## config.mk

```make
export PLATFORM = asap7
export DESIGN_NAME = power_sequencer
export DESIGN_NICKNAME = d
export VERILOG_FILES = /design/src/rtl/power_sequencer.sv
export SDC_FILE = /design/constraint.sdc
export NUM_CORES = 1
export LEC_CHECK = 0
export BUFFER_PORTS_ARGS = -buffer_cell BUFx2_ASAP7_75t_R
export CAP_MARGIN = 10
export CORE_MARGIN = 1.5
export CORE_UTILIZATION = 39
export CORNER = TC
export CTS_BUF_LIST = BUFx2_ASAP7_75t_R BUFx4_ASAP7_75t_R BUFx8_ASAP7_75t_R
export DETAILED_ROUTE_END_ITERATION = 8
export PLACE_DENSITY_LB_ADDON = 0.3
export SYNTH_ARGS = -nofsm -noshare
export SYNTH_HDL_FRONTEND = slang
export SYNTH_SLANG_ARGS = --single-unit
```

## constraint.sdc

```tcl
# times in ps, capacitances in fF
create_clock -name clk -period 280 [get_ports clk]
set_input_delay 56 -clock clk [delete_from_list [all_inputs] [get_ports clk]]
set_output_delay 56 -clock clk [all_outputs]
set_load 1 [all_outputs]
```

## src/rtl/power_sequencer.sv

```systemverilog
// power_sequencer: orders five supply rails up (0..4) and down (4..0) through a stage timer.
// Define SEQ_PGOOD_CHECK_EN to add power-good supervision (fault code 2).
module power_sequencer #(
  parameter int unsigned WDOG_CYCLES = 64
) (
  input  logic       clk,
  input  logic       reset,
  input  logic       pwr_up_req,
  input  logic       pwr_dn_req,
  input  logic       clear_fault,
  input  logic [4:0] pgood,
  input  logic [4:0] tmr_done,
  output logic       tmr_ld,
  output logic [4:0] tmr_sel,
  output logic [4:0] rail_en,
  output logic       pwr_ok,
  output logic       fault,
  output logic [1:0] fault_code,
  output logic [2:0] stage
);

  typedef enum logic [2:0] {
    OFF, UP_START, UP_WAIT, ON, DN_START, DN_WAIT, FAULT
  } state_t;

  localparam logic [7:0] WDOG_LAST  = 8'(WDOG_CYCLES - 1);
  localparam logic [1:0] FC_NONE    = 2'd0;
  localparam logic [1:0] FC_TIMEOUT = 2'd1;
  localparam logic [1:0] FC_PGOOD   = 2'd2;
  localparam logic [1:0] FC_CODE    = 2'd3;

  state_t     state, state_n;
  logic [2:0] stage_n;
  logic [4:0] rail_en_n, tmr_sel_n, stage_code;
  logic       tmr_ld_n;
  logic [1:0] fault_code_n;
  logic [7:0] wdog, wdog_n;
  logic       done_hit, pgood_bad_up, pgood_bad_on;

  assign stage_code = 5'b00001 << stage;
  assign done_hit   = (tmr_done == tmr_sel);

`ifdef SEQ_PGOOD_CHECK_EN
  assign pgood_bad_up = ((pgood & stage_code) == '0);
  assign pgood_bad_on = !(&pgood);
`else
  logic unused_pgood;
  assign unused_pgood = ^pgood;
  assign pgood_bad_up = 1'b0;
  assign pgood_bad_on = 1'b0;
`endif

  always_comb begin
    state_n      = state;
    stage_n      = stage;
    rail_en_n    = rail_en;
    tmr_ld_n     = 1'b0;
    tmr_sel_n    = tmr_sel;
    fault_code_n = fault_code;
    wdog_n       = wdog;
    case (state)
      OFF:
        if (pwr_up_req && !pwr_dn_req) begin
          state_n = UP_START;
          stage_n = '0;
        end
      UP_START: begin
        rail_en_n = rail_en | stage_code;
        tmr_ld_n  = 1'b1;
        tmr_sel_n = stage_code;
        wdog_n    = '0;
        state_n   = UP_WAIT;
      end
      UP_WAIT, DN_WAIT:
        // tmr_sel is nonzero while waiting, so done_hit implies a real pulse
        if (done_hit) begin
          if (state == UP_WAIT) begin
            if (pgood_bad_up) begin
              state_n      = FAULT;
              fault_code_n = FC_PGOOD;
            end else if (pwr_dn_req) begin
              state_n = DN_START;
            end else if (stage == 3'd4) begin
              state_n   = ON;
              tmr_sel_n = '0;
            end else begin
              stage_n = stage + 3'd1;
              state_n = UP_START;
            end
          end else if (stage == '0) begin
            state_n   = OFF;
            tmr_sel_n = '0;
          end else begin
            stage_n = stage - 3'd1;
            state_n = DN_START;
          end
        end else if (tmr_done != '0) begin
          state_n      = FAULT;
          fault_code_n = FC_CODE;
        end else if (wdog == WDOG_LAST) begin
          state_n      = FAULT;
          fault_code_n = FC_TIMEOUT;
        end else begin
          wdog_n = wdog + 8'd1;
        end
      ON:
        if (pgood_bad_on) begin
          state_n      = FAULT;
          fault_code_n = FC_PGOOD;
        end else if (pwr_dn_req) begin
          state_n = DN_START;
          stage_n = 3'd4;
        end
      DN_START: begin
        rail_en_n = rail_en & ~stage_code;
        tmr_ld_n  = 1'b1;
        tmr_sel_n = stage_code;
        wdog_n    = '0;
        state_n   = DN_WAIT;
      end
      FAULT:
        if (clear_fault && !pwr_up_req) begin
          state_n      = OFF;
          fault_code_n = FC_NONE;
          stage_n      = '0;
        end
      default: state_n = OFF;
    endcase
    if (state_n == FAULT) begin
      rail_en_n = '0;
      tmr_sel_n = '0;
      tmr_ld_n  = 1'b0;
    end
  end

  always_ff @(posedge clk or posedge reset) begin
    if (reset) begin
      state      <= OFF;
      stage      <= '0;
      rail_en    <= '0;
      tmr_ld     <= 1'b0;
      tmr_sel    <= '0;
      pwr_ok     <= 1'b0;
      fault      <= 1'b0;
      fault_code <= FC_NONE;
      wdog       <= '0;
    end else begin
      state      <= state_n;
      stage      <= stage_n;
      rail_en    <= rail_en_n;
      tmr_ld     <= tmr_ld_n;
      tmr_sel    <= tmr_sel_n;
      pwr_ok     <= (state_n == ON);
      fault      <= (state_n == FAULT);
      fault_code <= fault_code_n;
      wdog       <= wdog_n;
    end
  end

endmodule

```

## asap7_excerpts/config.mk

```make
# Some lines of asap7/config.mk
# The design's config.mk overrides what is set with ?=.
export DONT_USE_CELLS          = *x1p*_ASAP7* *xp*_ASAP7*
export DONT_USE_CELLS          += SDF* ICG*
export PLACE_DENSITY ?= 0.60
export MIN_ROUTING_LAYER       ?= M2
export MIN_CLK_ROUTING_LAYER   ?= M4
export MAX_ROUTING_LAYER       ?= M7
```

## asap7_excerpts/tech.lef

```lef
# Some lines of asap7/lef/asap7_tech_1x_201209.lef
LAYER M2
  TYPE ROUTING ;
  DIRECTION HORIZONTAL ;
  WIDTH 0.018 ;
  PITCH 0.045 0.036 ;
END M2
LAYER M3
  TYPE ROUTING ;
  DIRECTION VERTICAL ;
  PITCH 0.036 ;
  WIDTH 0.018 ;
END M3
LAYER M4
  TYPE ROUTING ;
  DIRECTION HORIZONTAL ;
  PITCH 0.048 ;
  WIDTH 0.024 ;
END M4
LAYER M5
  TYPE ROUTING ;
  DIRECTION VERTICAL ;
  PITCH 0.048 ;
  WIDTH 0.024 ;
END M5
LAYER M6
  TYPE ROUTING ;
  DIRECTION HORIZONTAL ;
  PITCH 0.064 ;
  WIDTH 0.032 ;
END M6
LAYER M7
  TYPE ROUTING ;
  DIRECTION VERTICAL ;
  PITCH 0.064 ;
  WIDTH 0.032 ;
  TYPE ROUTING ;
  DIRECTION VERTICAL ;
END M7
# Some lines of asap7/lef/asap7sc7p5t_28_R_1x_220121a.lef
SITE asap7sc7p5t
  CLASS CORE ;
  SIZE 0.054 BY 0.270 ;
END asap7sc7p5t
```

## asap7_excerpts/setRC.tcl

```tcl
# Some lines of asap7/setRC.tcl
# Resistance in kohm and capacitance in fF, per um of wire. Final timing uses extracted values instead.
set_layer_rc -layer M2 -resistance 4.62311E-02 -capacitance 1.84542E-01
set_layer_rc -layer M3 -resistance 3.63251E-02 -capacitance 1.53955E-01
set_layer_rc -layer M4 -resistance 2.03083E-02 -capacitance 1.89434E-01
set_layer_rc -layer M5 -resistance 1.93005E-02 -capacitance 1.71593E-01
set_layer_rc -layer M6 -resistance 1.18619E-02 -capacitance 1.76146E-01
set_layer_rc -layer M7 -resistance 1.25311E-02 -capacitance 1.47030E-01
set_wire_rc -signal -resistance 3.23151E-02 -capacitance 1.73323E-01
set_wire_rc -clock -resistance 5.13971E-02 -capacitance 1.44549E-01
```

## asap7_excerpts/cells.lib

```liberty
/* An excerpt, not the whole library; the values are those that the flow read. Cells: for some kinds
   of gate, the type with the most total area after synthesis of the first run. It also covers part
   of the worst setup path after layout of the first run. Delay tables are given for some arcs of
   that path. Further tables are examples, with their first few index points only. All files have
   the units and conditions of the first. Everything else is left out. */
/* asap7/lib/NLDM/asap7sc7p5t_INVBUF_RVT_TT_nldm_220122.lib.gz */
library (asap7sc7p5t_INVBUF_RVT_TT_nldm_211120) {
  delay_model : table_lookup;
  capacitive_load_unit (1,ff);
  leakage_power_unit : "1pW";
  time_unit : "1ps";
  voltage_unit : "1V";
  input_threshold_pct_fall : 50;
  input_threshold_pct_rise : 50;
  nom_temperature : 25;
  nom_voltage : 0.7;
  output_threshold_pct_fall : 50;
  output_threshold_pct_rise : 50;
  slew_lower_threshold_pct_fall : 10;
  slew_lower_threshold_pct_rise : 10;
  slew_upper_threshold_pct_fall : 90;
  slew_upper_threshold_pct_rise : 90;
  operating_conditions (PVT_0P7V_25C) {
    process : 1;
    temperature : 25;
    voltage : 0.7;
  }
  lu_table_template (delay_template_7x7_x1) {
    variable_1 : input_net_transition;
    variable_2 : total_output_net_capacitance;
  }
  cell (BUFx6f_ASAP7_75t_R) {
    area : 0.1458;
    pin (Y) {
      direction : output;
      function : "A";
      max_capacitance : 184.32;
      timing () {
        related_pin : "A";
        timing_sense : positive_unate;
        timing_type : combinational;
        cell_fall (delay_template_7x7_x1) {
          index_1 ("5, 10, 20, 40, 80, 160, 320");
          index_2 ("2.88, 5.76, 11.52, 23.04, 46.08, 92.16, 184.32");
          values ( \
            "15.8558, 18.1043, 21.8641, 28.5753, 41.4033, 66.7055, 117.228", \
            "17.6858, 19.9362, 23.7036, 30.4251, 43.2495, 68.5685, 119.083", \
            "21.2604, 23.4789, 27.2467, 33.9522, 46.7578, 72.028, 122.543", \
            "27.2737, 29.6023, 33.501, 40.2615, 53.0502, 78.4474, 128.971", \
            "35.5785, 38.1133, 42.1747, 49.1103, 61.9839, 87.2891, 137.748", \
            "46.8189, 49.6562, 54.0969, 61.3466, 74.2953, 99.6163, 150.213", \
            "62.2754, 65.5446, 70.569, 78.3292, 91.6669, 116.761, 167" \
          );
        }
      }
    }
    pin (A) {
      direction : input;
      capacitance : 1.20287;
    }
  }
  cell (INVx1_ASAP7_75t_R) {
    area : 0.04374;
    leakage_power () {
      value : 51.1588;
    }
    pin (Y) {
      direction : output;
      function : "!A";
      max_capacitance : 46.08;
    }
    pin (A) {
      direction : input;
      capacitance : 0.619928;
    }
  }
}
/* asap7/lib/NLDM/asap7sc7p5t_OA_RVT_TT_nldm_211120.lib.gz */
library (asap7sc7p5t_OA_RVT_TT_nldm_211120) {
  lu_table_template (delay_template_7x7_x1) {
    variable_1 : input_net_transition;
    variable_2 : total_output_net_capacitance;
  }
  cell (OA211x2_ASAP7_75t_R) {
    area : 0.11664;
    leakage_power () {
      value : 158.446;
    }
    pin (Y) {
      direction : output;
      function : "(A1 * B * C) + (A2 * B * C)";
      max_capacitance : 92.16;
    }
    pin (A1) {
      direction : input;
      capacitance : 0.488092;
    }
    pin (A2) {
      direction : input;
      capacitance : 0.516908;
    }
    pin (B) {
      direction : input;
      capacitance : 0.393812;
    }
    pin (C) {
      direction : input;
      capacitance : 0.404454;
    }
  }
  cell (OA21x2_ASAP7_75t_R) {
    area : 0.10206;
    pin (Y) {
      direction : output;
      function : "(A1 * B) + (A2 * B)";
      max_capacitance : 92.16;
      timing () {
        related_pin : "A1";
        timing_sense : positive_unate;
        timing_type : combinational;
        cell_fall (delay_template_7x7_x1) {
          index_1 ("5, 10, 20, 40, 80, 160, 320");
          index_2 ("1.44, 2.88, 5.76, 11.52, 23.04, 46.08, 92.16");
          values ( \
            "23.8591, 27.3456, 33.0815, 43.1277, 62.1637, 99.7438, 174.61", \
            "25.1168, 28.5936, 34.3381, 44.4101, 63.4601, 101.034, 175.903", \
            "27.6404, 31.1131, 36.8611, 46.9376, 66.0017, 103.549, 178.44", \
            "32.2388, 35.7356, 41.5246, 51.5884, 70.4543, 108.009, 182.874", \
            "39.1001, 42.8197, 48.804, 59.0562, 78.017, 115.582, 190.418", \
            "49.133, 53.105, 59.41, 69.9982, 89.3092, 126.96, 201.885", \
            "63.2581, 67.6833, 74.4906, 85.5832, 104.962, 142.539, 217.486" \
          );
        }
      }
    }
    pin (A1) {
      direction : input;
      capacitance : 0.554684;
    }
    pin (A2) {
      direction : input;
      capacitance : 0.584891;
    }
    pin (B) {
      direction : input;
      capacitance : 0.572654;
    }
  }
}
/* asap7/lib/NLDM/asap7sc7p5t_SEQ_RVT_TT_nldm_220123.lib */
library (asap7sc7p5t_SEQ_RVT_TT_nldm_220123) {
  power_lut_template (passive_power_template_7x1) {
    variable_1 : input_transition_time;
  }
  cell (DFFASRHQNx1_ASAP7_75t_R) {
    area : 0.37908;
    leakage_power () {
      value : 288.555;
    }
    pin (QN) {
      direction : output;
      function : "IQN";
      max_capacitance : 46.08;
    }
    pin (CLK) {
      direction : input;
      capacitance : 0.462899;
      internal_power () {
        when : "(!D * !RESETN * !SETN * !QN)";
        rise_power (passive_power_template_7x1) {
          index_1 ("5, 10");
          values ( \
            "0.267014, 0.264108" \
          );
        }
      }
    }
    pin (D) {
      direction : input;
      capacitance : 0.561679;
    }
    pin (RESETN) {
      direction : input;
      capacitance : 0.73979;
    }
    pin (SETN) {
      direction : input;
      capacitance : 1.07945;
    }
    ff (IQN,IQNN) {
      clear : "!SETN";
      clocked_on : "CLK";
      next_state : "!D";
      preset : "!RESETN";
    }
  }
}
/* asap7/lib/NLDM/asap7sc7p5t_SIMPLE_RVT_TT_nldm_211120.lib.gz */
library (asap7sc7p5t_SIMPLE_RVT_TT_nldm_211120) {
  lu_table_template (delay_template_7x7_x1) {
    variable_1 : input_net_transition;
    variable_2 : total_output_net_capacitance;
  }
  power_lut_template (power_template_7x7_x1) {
    variable_1 : input_transition_time;
    variable_2 : total_output_net_capacitance;
  }
  cell (AND3x1_ASAP7_75t_R) {
    area : 0.08748;
    leakage_power () {
      value : 100.76;
    }
    pin (Y) {
      direction : output;
      function : "(A * B * C)";
      max_capacitance : 46.08;
      internal_power () {
        related_pin : "C";
        rise_power (power_template_7x7_x1) {
          index_1 ("5, 10");
          index_2 ("0.72, 1.44");
          values ( \
            "0.0961498, 0.100344", \
            "0.092988, 0.09699" \
          );
        }
      }
    }
    pin (A) {
      direction : input;
      capacitance : 0.589755;
    }
    pin (B) {
      direction : input;
      capacitance : 0.553015;
    }
    pin (C) {
      direction : input;
      capacitance : 0.55229;
    }
  }
  cell (AND3x2_ASAP7_75t_R) {
    area : 0.10206;
    pin (Y) {
      direction : output;
      function : "(A * B * C)";
      max_capacitance : 92.16;
      timing () {
        related_pin : "B";
        timing_sense : positive_unate;
        timing_type : combinational;
        cell_rise (delay_template_7x7_x1) {
          index_1 ("5, 10, 20, 40, 80, 160, 320");
          index_2 ("1.44, 2.88, 5.76, 11.52, 23.04, 46.08, 92.16");
          values ( \
            "27.904, 32.1262, 39.1463, 51.4735, 74.7174, 120.482, 211.726", \
            "29.0595, 33.2905, 40.3121, 52.6386, 75.8912, 121.662, 212.906", \
            "31.3807, 35.5937, 42.6091, 54.9426, 78.1903, 123.965, 215.21", \
            "35.785, 40.0174, 47.0362, 59.3252, 82.5819, 128.347, 219.592", \
            "42.7308, 47.1305, 54.3106, 66.9038, 90.23, 136.007, 227.258", \
            "52.5649, 57.1398, 64.5052, 77.1534, 100.608, 146.65, 237.858", \
            "66.2112, 71.3897, 79.162, 92.08, 115.594, 161.449, 252.999" \
          );
        }
      }
    }
    pin (A) {
      direction : input;
      capacitance : 0.590458;
    }
    pin (B) {
      direction : input;
      capacitance : 0.550805;
    }
    pin (C) {
      direction : input;
      capacitance : 0.584114;
    }
  }
  cell (NAND2x1_ASAP7_75t_R) {
    area : 0.08748;
    leakage_power () {
      value : 91.2355;
    }
    pin (Y) {
      direction : output;
      function : "(!A) + (!B)";
      max_capacitance : 46.08;
    }
    pin (A) {
      direction : input;
      capacitance : 0.990183;
    }
    pin (B) {
      direction : input;
      capacitance : 0.990331;
    }
  }
}
```

The excerpt's cells in the synthesized netlist of the first run
Cells by type: DFFASRHQNx1 (count 29, area of all instances 10.993 um2); AND3x1 (count 15, area of all instances 1.312 um2); OA211x2 (count 11, area of all instances 1.283 um2); INVx1 (count 29, area of all instances 1.268 um2); OA21x2 (count 10, area of all instances 1.021 um2); NAND2x1 (count 11, area of all instances 0.962 um2); BUFx6f (count 5, area of all instances 0.729 um2); AND3x2 (count 3, area of all instances 0.306 um2); other types (31) (count 112, area of all instances 12.058 um2); total (count 225, area of all instances 29.933 um2).

Cell delays on the worst setup path of the routed design of the first run
Loads are pin plus wire capacitance. Wire resistance can move a delay away from a plain table lookup.

Path type: reg-to-reg. Clock arrival at the launching flip-flop: 48.4 ps.

Arc by arc: DFFASRHQNx1 (pins CLK -> QN, transitions rise -> fall, input wire delay 0.0 ps, slew at the input 26.3 ps, output load 2.53 fF, cell delay 71.8 ps); XOR2x1 (pins B -> Y, transitions fall -> fall, input wire delay 0.3 ps, slew at the input 36.3 ps, output load 1.22 fF, cell delay 32.9 ps); AND5x2 (pins E -> Y, transitions fall -> fall, input wire delay 0.1 ps, slew at the input 19.5 ps, output load 3.79 fF, cell delay 37.4 ps); AO22x2 (pins A1 -> Y, transitions fall -> fall, input wire delay 0.8 ps, slew at the input 19.5 ps, output load 1.67 fF, cell delay 31.1 ps); OA21x2 (pins A1 -> Y, transitions fall -> fall, input wire delay 0.1 ps, slew at the input 12.5 ps, output load 4.66 fF, cell delay 32.5 ps); BUFx6f (pins A -> Y, transitions fall -> fall, input wire delay 0.3 ps, slew at the input 23.2 ps, output load 6.18 fF, cell delay 24.4 ps); OAI21x1 (pins A2 -> Y, transitions fall -> rise, input wire delay 0.3 ps, slew at the input 12.5 ps, output load 0.83 fF, cell delay 12.8 ps); AND3x2 (pins B -> Y, transitions rise -> rise, input wire delay 0.1 ps, slew at the input 16.3 ps, output load 0.93 fF, cell delay 29.0 ps).

Arrival time: 322.4 ps. Required time: 311.6 ps. Path slack: -10.9 ps.

==> results by group, run 1 <==
Outcome
  – Status: finished with violations
  – Failing checks: setup timing

Placed design
  – PortBufs: 27
  – Pre-CTS setup slack: -23.6 ps
  – Dpl hpwl: 478 um
  – RD Place Congestion: 0.548
  – Placed insts: 375
  – DP Area: 37.8 um2

Final layout
  – Area grow syn2layout: 31.4%
  – Nets: ~340
  – Design area: 39.3 um2
  – N_diodes: 0
  – Filler-free cell count of the finished design: 392
  – Fraction of layout cells with a size suffix above 1: 0.439

Global route
  – Total grt overflow: 0
  – Vias in the first global route: between 2000 and 2500
  – First-pass GRT wire length: between 900 and 1000 um
  – GRT Total Usage: 0.0540
  – Pin count of the biggest net entering global routing: 30

Clocking
  – Clk Latency, worst-skew pair: just under 50 ps
  – Root Buffer: BUFx2
  – Reg clk slew, reported paths: 26 ps
  – Hold buffers post-CTS: 0
  – CTS tree: done
  – H-tree depth: 2
  – Num CTS Buffers: 5
  – CTS Buffer Depth: 2
  – Sink Count: 29

Synthesis
  – Post-Syn Instances: 225
  – Ys flop type: DFFASRHQNx1
  – Post-synthesis compound-gate area fraction: 0.249
  – Top cells by count, synth: 29 x DFFASRHQNx1, 29 x INVx1, 15 x AND3x1
  – XOR/XNOR Fraction of Synth Area: 0.0117
  – Synth Register Bits: 29
  – Simple logic cell fraction of the synthesized area: 0.275
  – Seq/Total Area, Yosys: 0.367
  – Area of the mapped netlist: about 30 um2
  – Main combinational cell family by area after synthesis: simple AND/OR/NAND/NOR gates
  – Synth top area cells: DFFASRHQNx1 37%, AND3x1 4.4%, OA211x2 4.3%
  – Post-synth top area share: 0.367
  – Synth Area per Inst: 0.133 um2
  – Yosys cell types: 39
  – Area leader, netlist: DFFASRHQNx1
  – Post-synthesis adder-cell area fraction: 0
  – Async SR Flop Fraction: 1.00
  – Ys Warns: 1

STA
  – Final WS setup: -10.9 ps
  – Min Hold Slack: 37.0 ps
  – RSZ-0062 raised after global routing: true
  – Period utilization: 1.04
  – Fmax: between 3000 and 4000 MHz
  – Minimum clock period: slightly below 300 ps
  – Final Skew: approximately 3.7 ps
  – Final setup viols: 15
  – Fin Setup TNS: -89.7 ps
  – Worst Tran Pin Value: around 85 ps
  – Final Hold Vio Count: 0
  – Pins Over Slew Limit: 0
  – Worst slew margin: 0.734

Drt
  – Initial DRT Pass Iterations: 3
  – DRT antenna net count: 0
  – DR iter-0 viols: 51
  – Vias: 2373
  – Via density: 6.05
  – Wire per inst: 1.56 um
  – Routed WL: about 610 um
  – Post-route DRC: 0

Worst setup path
  – CP max stage delay: ~72 ps
  – CP arrival: approximately 320 ps
  – Delay-heaviest family, CP: compound AO/OA/AOI/OAI gates
  – Critical-path cell list: XOR2x1 > AND5x2 > AO22x2 > OA21x2 > BUFx6f > OAI21x1 > AND3x2
  – CP Class: flip-flop to flip-flop
  – Startpoint types: flip-flop
  – Worst Setup End Kind: flip-flop
  – CP bufs+invs: 1
  – Slowest stage cell, crit path: DFFASRHQNx1
  – Worst-path fanout max: 7
  – Critical Path RT: about 310 ps

Floorplanning
  – Core area: around 76 um2
  – # rows: 32
  – Die Ht: 11.8 um
  – Initial Util: 0.396
  – Die extent in x: 11.8 um
  – Die ar.: between 100 and 150 um2
  – # IOs: 33

Run
  – Maximum Capacitance Violations: 0

Pwr
  – Lkg Pwr: 0.0327 uW
  – Pwr/cell area: 20000 mW/mm2
  – VDD IR max: 4.98 mV

Hold path
  – Hold Crit Class: input port to async pin
## flip-flops by register name (all words and copies together), names as in the netlist
register    count
wdog            8
rail_en         5
tmr_sel         5
stage           3
state           3
fault_code      2
fault           1
pwr_ok          1
tmr_ld          1
## metrics by stage
stage / power (uW) / util
after global placement: 676 / 0.500
after floorplan: 543 / -
after detailed placement: 678 / 0.500
after CTS: 762 / 0.511
after global routing: 820 / 0.520
final: 787 / 0.520
## repair_timing
item,4_1_cts,5_1_grt
setup buffers,2,8
pin swaps,5,12
resized for setup,0,1
setup endpoints to repair,15,18
## area by class of cell
cell class / count / area (um2)
flip-flops and latches: 29 / 11.0
tie cells: 29 / 1.27
fillers: 430 / 36.2
repair buffers: 80 / 6.95
clock buffers: 7 / 0.612
well taps: 64 / 1.87
multi-input cells: 150 / 16.1
inverters: 33 / 1.59
## logic make-up after synthesis
kind of cell / Yosys count
AOI/OAI and AO/OA: 62
buffers and inverters: 45
other: 1
DFF: 29
xor gates and xnor gates: 2
and+or+nand+nor: 86
## cells in the final DEF, fill, tap and decap left out, types with 11 or more instances in the layout
cell type	count
AND3x1	14
INVx1	28
NAND2x1	11
BUFx2	33
DFFASRHQNx1	29
OA211x2	11
TIEHIx1	29
AND2x2	12
BUFx3	47
## routing by layer
metal / up-vias / global-route usage / routed length [um] / part of all wire
M1: 961 / - / - / -
M2: 1287 / 0.128 / 249 / 0.41
M3: 107 / 0.107 / 290 / 0.48
M4: 18 / 0.0119 / 51 / 0.084
M5: 0 / 0.0153 / 17 / 0.028
M6: 0 / 0 / 0 / 0
M7: - / 0 / 0 / 0
## power by group
group / internal, uW / switching [uW]
clock: 33.5 / 38.7
sequential: 133 / 18.2
combinational: 284 / 280
## worst min-delay path, stage by stage
cell and delay [ps]:
BUFx2 15, INVx1 7, BUFx3 44
## path summary, 6_finish.rpt
check,startpoint,endpoint,slack (ps),cells after the start
worst max-delay path,tmr_sel[2]$_DFFE_PP0P_,wdog[7]$_DFFE_PP0P_,-11,7
worst min-delay path,reset,tmr_sel[4]$_DFFE_PP0P_,37,3
worst max register to register,tmr_sel[2]$_DFFE_PP0P_,wdog[7]$_DFFE_PP0P_,-11,7
worst min register to register,fault_code[0]$_DFFE_PP0P_,fault_code[0]$_DFFE_PP0P_,67,2
max in group asynchronous,reset,rail_en[0]$_DFFE_PP0P_,218,3
min in group clk,pwr_dn_req,state[0]$_DFF_PP0_,57,3
No activity file was read; power rests on OpenSTA's default activity.
==> inputs of run 2 (changes only) <==
CORE_UTILIZATION = 41   (was 39)
GPL_TIMING_DRIVEN = 0   (was not set)
==> run 2 against run 1 <==
Net effect: the flow still finishes with violations (setup timing); maximum frequency fell by 1.9%; critical endpoint is now tmr_sel[3]$_DFFE_PP0P_; via count rose by 4.3%; sequential share of layout area rose by 0.062 points; core utilization rose by 2.9 points; global-route usage rose by 0.51 points; combinational power rose by 3.9%; count of clock-buffer cells in the layout did not move; first-iteration DRC count fell by 9.8%; critical path depth rose by 1; hold slack improved by 18 ps; non-clock buffer count fell by 10.
==> results by group, run 2 (synthesis results as in run 1) <==
Worst setup path
  – CP Class: flip-flop to flip-flop
  – Worst Setup End Kind: flip-flop
  – CP max stage delay: 65 ps
  – Startpoint types: flip-flop
  – CP arrival: around 330 ps
  – Delay-heaviest family, CP: compound AO/OA/AOI/OAI gates
  – Worst-path fanout max: 5
  – Slowest stage cell, crit path: DFFASRHQNx1
  – Critical Path RT: between 300 and 400 ps
  – Most frequent CP cell: BUFx6f
  – CP bufs+invs: 3
  – Critical-path cell list: BUFx6f > BUFx6f > OR4x1 > AO221x1 > AOI221x1 > BUFx3 > AND4x1 > OA21x2

STA
  – RSZ-0062 raised after global routing: true
  – Final setup viols: 12
  – Min Hold Slack: approximately 55 ps
  – Final Skew: between 4 and 5 ps
  – Worst slew margin: 0.239
  – Fmax: between 3000 and 4000 MHz
  – Final WS setup: -16.6 ps
  – Worst Tran Pin Value: approximately 240 ps
  – Final Hold Vio Count: 0
  – Pins Over Slew Limit: 0
  – Minimum clock period: 297 ps
  – Period utilization: 1.06
  – Fin Setup TNS: -145 ps

Global route
  – Vias in the first global route: 2216
  – GRT Total Usage: 0.0592
  – M2 usage: 0.142
  – GR Util M3: 0.113
  – Total grt overflow: 0
  – First-pass GRT wire length: 1050 um
  – Pin count of the biggest net entering global routing: 30
  – GR peak layer: M2
  – M4 Use GR: 0.0145

Pwr
  – Lkg Pwr: 0.0324 uW
  – Pwr/cell area: approximately 21000 mW/mm2
  – VDD IR max: 4.95 mV

Final layout
  – Biggest register: wdog
  – Fraction of layout cells with a size suffix above 1: 0.436
  – Top Registers: wdog x8, rail_en x5, tmr_sel x5
  – Most frequent cells in the layout: 35 x BUFx2, 29 x DFFASRHQNx1, 29 x TIEHIx1
  – Max FFs per register: 8
  – Nets: 333
  – Commonest non-fill, non-tap cell in the layout: BUFx2
  – N_diodes: 0
  – Area grow syn2layout: 31.1%

Placed design
  – PortBufs: 27
  – Pre-CTS setup slack: -32.2 ps
  – RD Place Congestion: approximately 0.52
  – Dpl hpwl: 457 um

Drt
  – DRT antenna net count: 0
  – Initial DRT Pass Iterations: 2
  – Routed WL: 652 um
  – Vias: 2474
  – Via density: around 6.5
  – Post-route DRC: 0
  – M2 WL: roughly 260 um
  – Wire length on M4: between 60 and 70 um
  – DR iter-0 viols: between 40 and 50
  – Wire per inst: around 1.7 um
  – M3 routed WL: 310 um

Clocking
  – CTS tree: done
  – Sink Count: 29
  – Num CTS Buffers: 5
  – Reg clk slew, reported paths: 29 ps
  – Root Buffer: BUFx2
  – CTS Buffer Depth: 2
  – H-tree depth: 2
  – Hold buffers post-CTS: 0
  – Clk Latency, worst-skew pair: about 50 ps

Floorplanning
  – Die extent in x: between 10 and 15 um
  – # rows: 31
  – Die Ht: 11.5 um
  – # IOs: 33
  – Initial Util: 0.419
  – Die ar.: between 100 and 150 um2
  – Core area: 71.4 um2

Outcome
  – Failing checks: setup timing
  – Status: finished with violations

Hold path
  – Hold Crit Class: input port to flip-flop

Run
  – Maximum Capacitance Violations: 0
## run 2: worst reg2reg max path: stages (launching register included)
cell and delay (ps):
DFFASRHQNx1 65, BUFx6f 24, BUFx6f 19, OR4x1 40, AO221x1 31, AOI221x1 23, BUFx3 28, AND4x1 29
OA21x2 21
## run 2: repair_timing
item / CTS / global route
resized for setup: 7 / 12
endpoints found under the setup margin: 19 / 20
gates cloned: 2 / 0
endpoints found under the hold margin: 0 / 0
pin swaps: 9 / 8
setup buffers: 26 / 4
## run 2: path summary, 6_finish.rpt
kind / startpoint / depth (start not counted) / slack [ps] / to
setup reg to reg: state[1]$_DFF_PP0_ / 8 / -17 / tmr_sel[3]$_DFFE_PP0P_
max in group asynchronous: reset / 2 / 175 / rail_en[1]$_DFFE_PP0P_
hold reg to reg: fault_code[1]$_DFFE_PP0P_ / 2 / 68 / fault_code[1]$_DFFE_PP0P_
min in group asynchronous: reset / 2 / 63 / tmr_sel[4]$_DFFE_PP0P_
setup / recovery: state[1]$_DFF_PP0_ / 8 / -17 / tmr_sel[3]$_DFFE_PP0P_
hold / removal: pwr_dn_req / 3 / 55 / state[0]$_DFF_PP0_
## run 2: metrics by stage
step                cell area (um2)   util  power [uW]  std cells
finish                         39.2  0.550         818        381
global route                   39.2  0.550         850        381
global placement               35.0  0.490         616        342
detailed placement             35.0  0.490         617        342
floorplan                      31.2      -         543        253
CTS                            38.5  0.539         793        378
## run 2: power by group
group	internal, uW	switching (uW)	leakage [uW]
Sequential	133	13.7	0.00437
Clock	42.8	42.8	0.000870
Combinational	287	298	0.0271
## run 2: layer usage
metal | part of all wire | vias up
M1 | - | 942
M2 | 0.40 | 1367
M3 | 0.48 | 148
M4 | 0.095 | 17
M5 | 0.023 | 0
M6 | 0 | 0
M7 | 0 | -
## run 2: cell type report
| type | count | area, um2 |
|---|---|---|
| clock buffer | 7 | 0.714 |
| sequential | 29 | 11.0 |
| fill | 398 | 32.2 |
| tie | 29 | 1.27 |
| multi-input combinational | 150 | 16.3 |
| timing repair buffer | 58 | 5.04 |
| buffer | 12 | 1.43 |
| clock inverter | 1 | 0.0583 |
| inverter | 33 | 1.65 |
| tap | 62 | 1.81 |
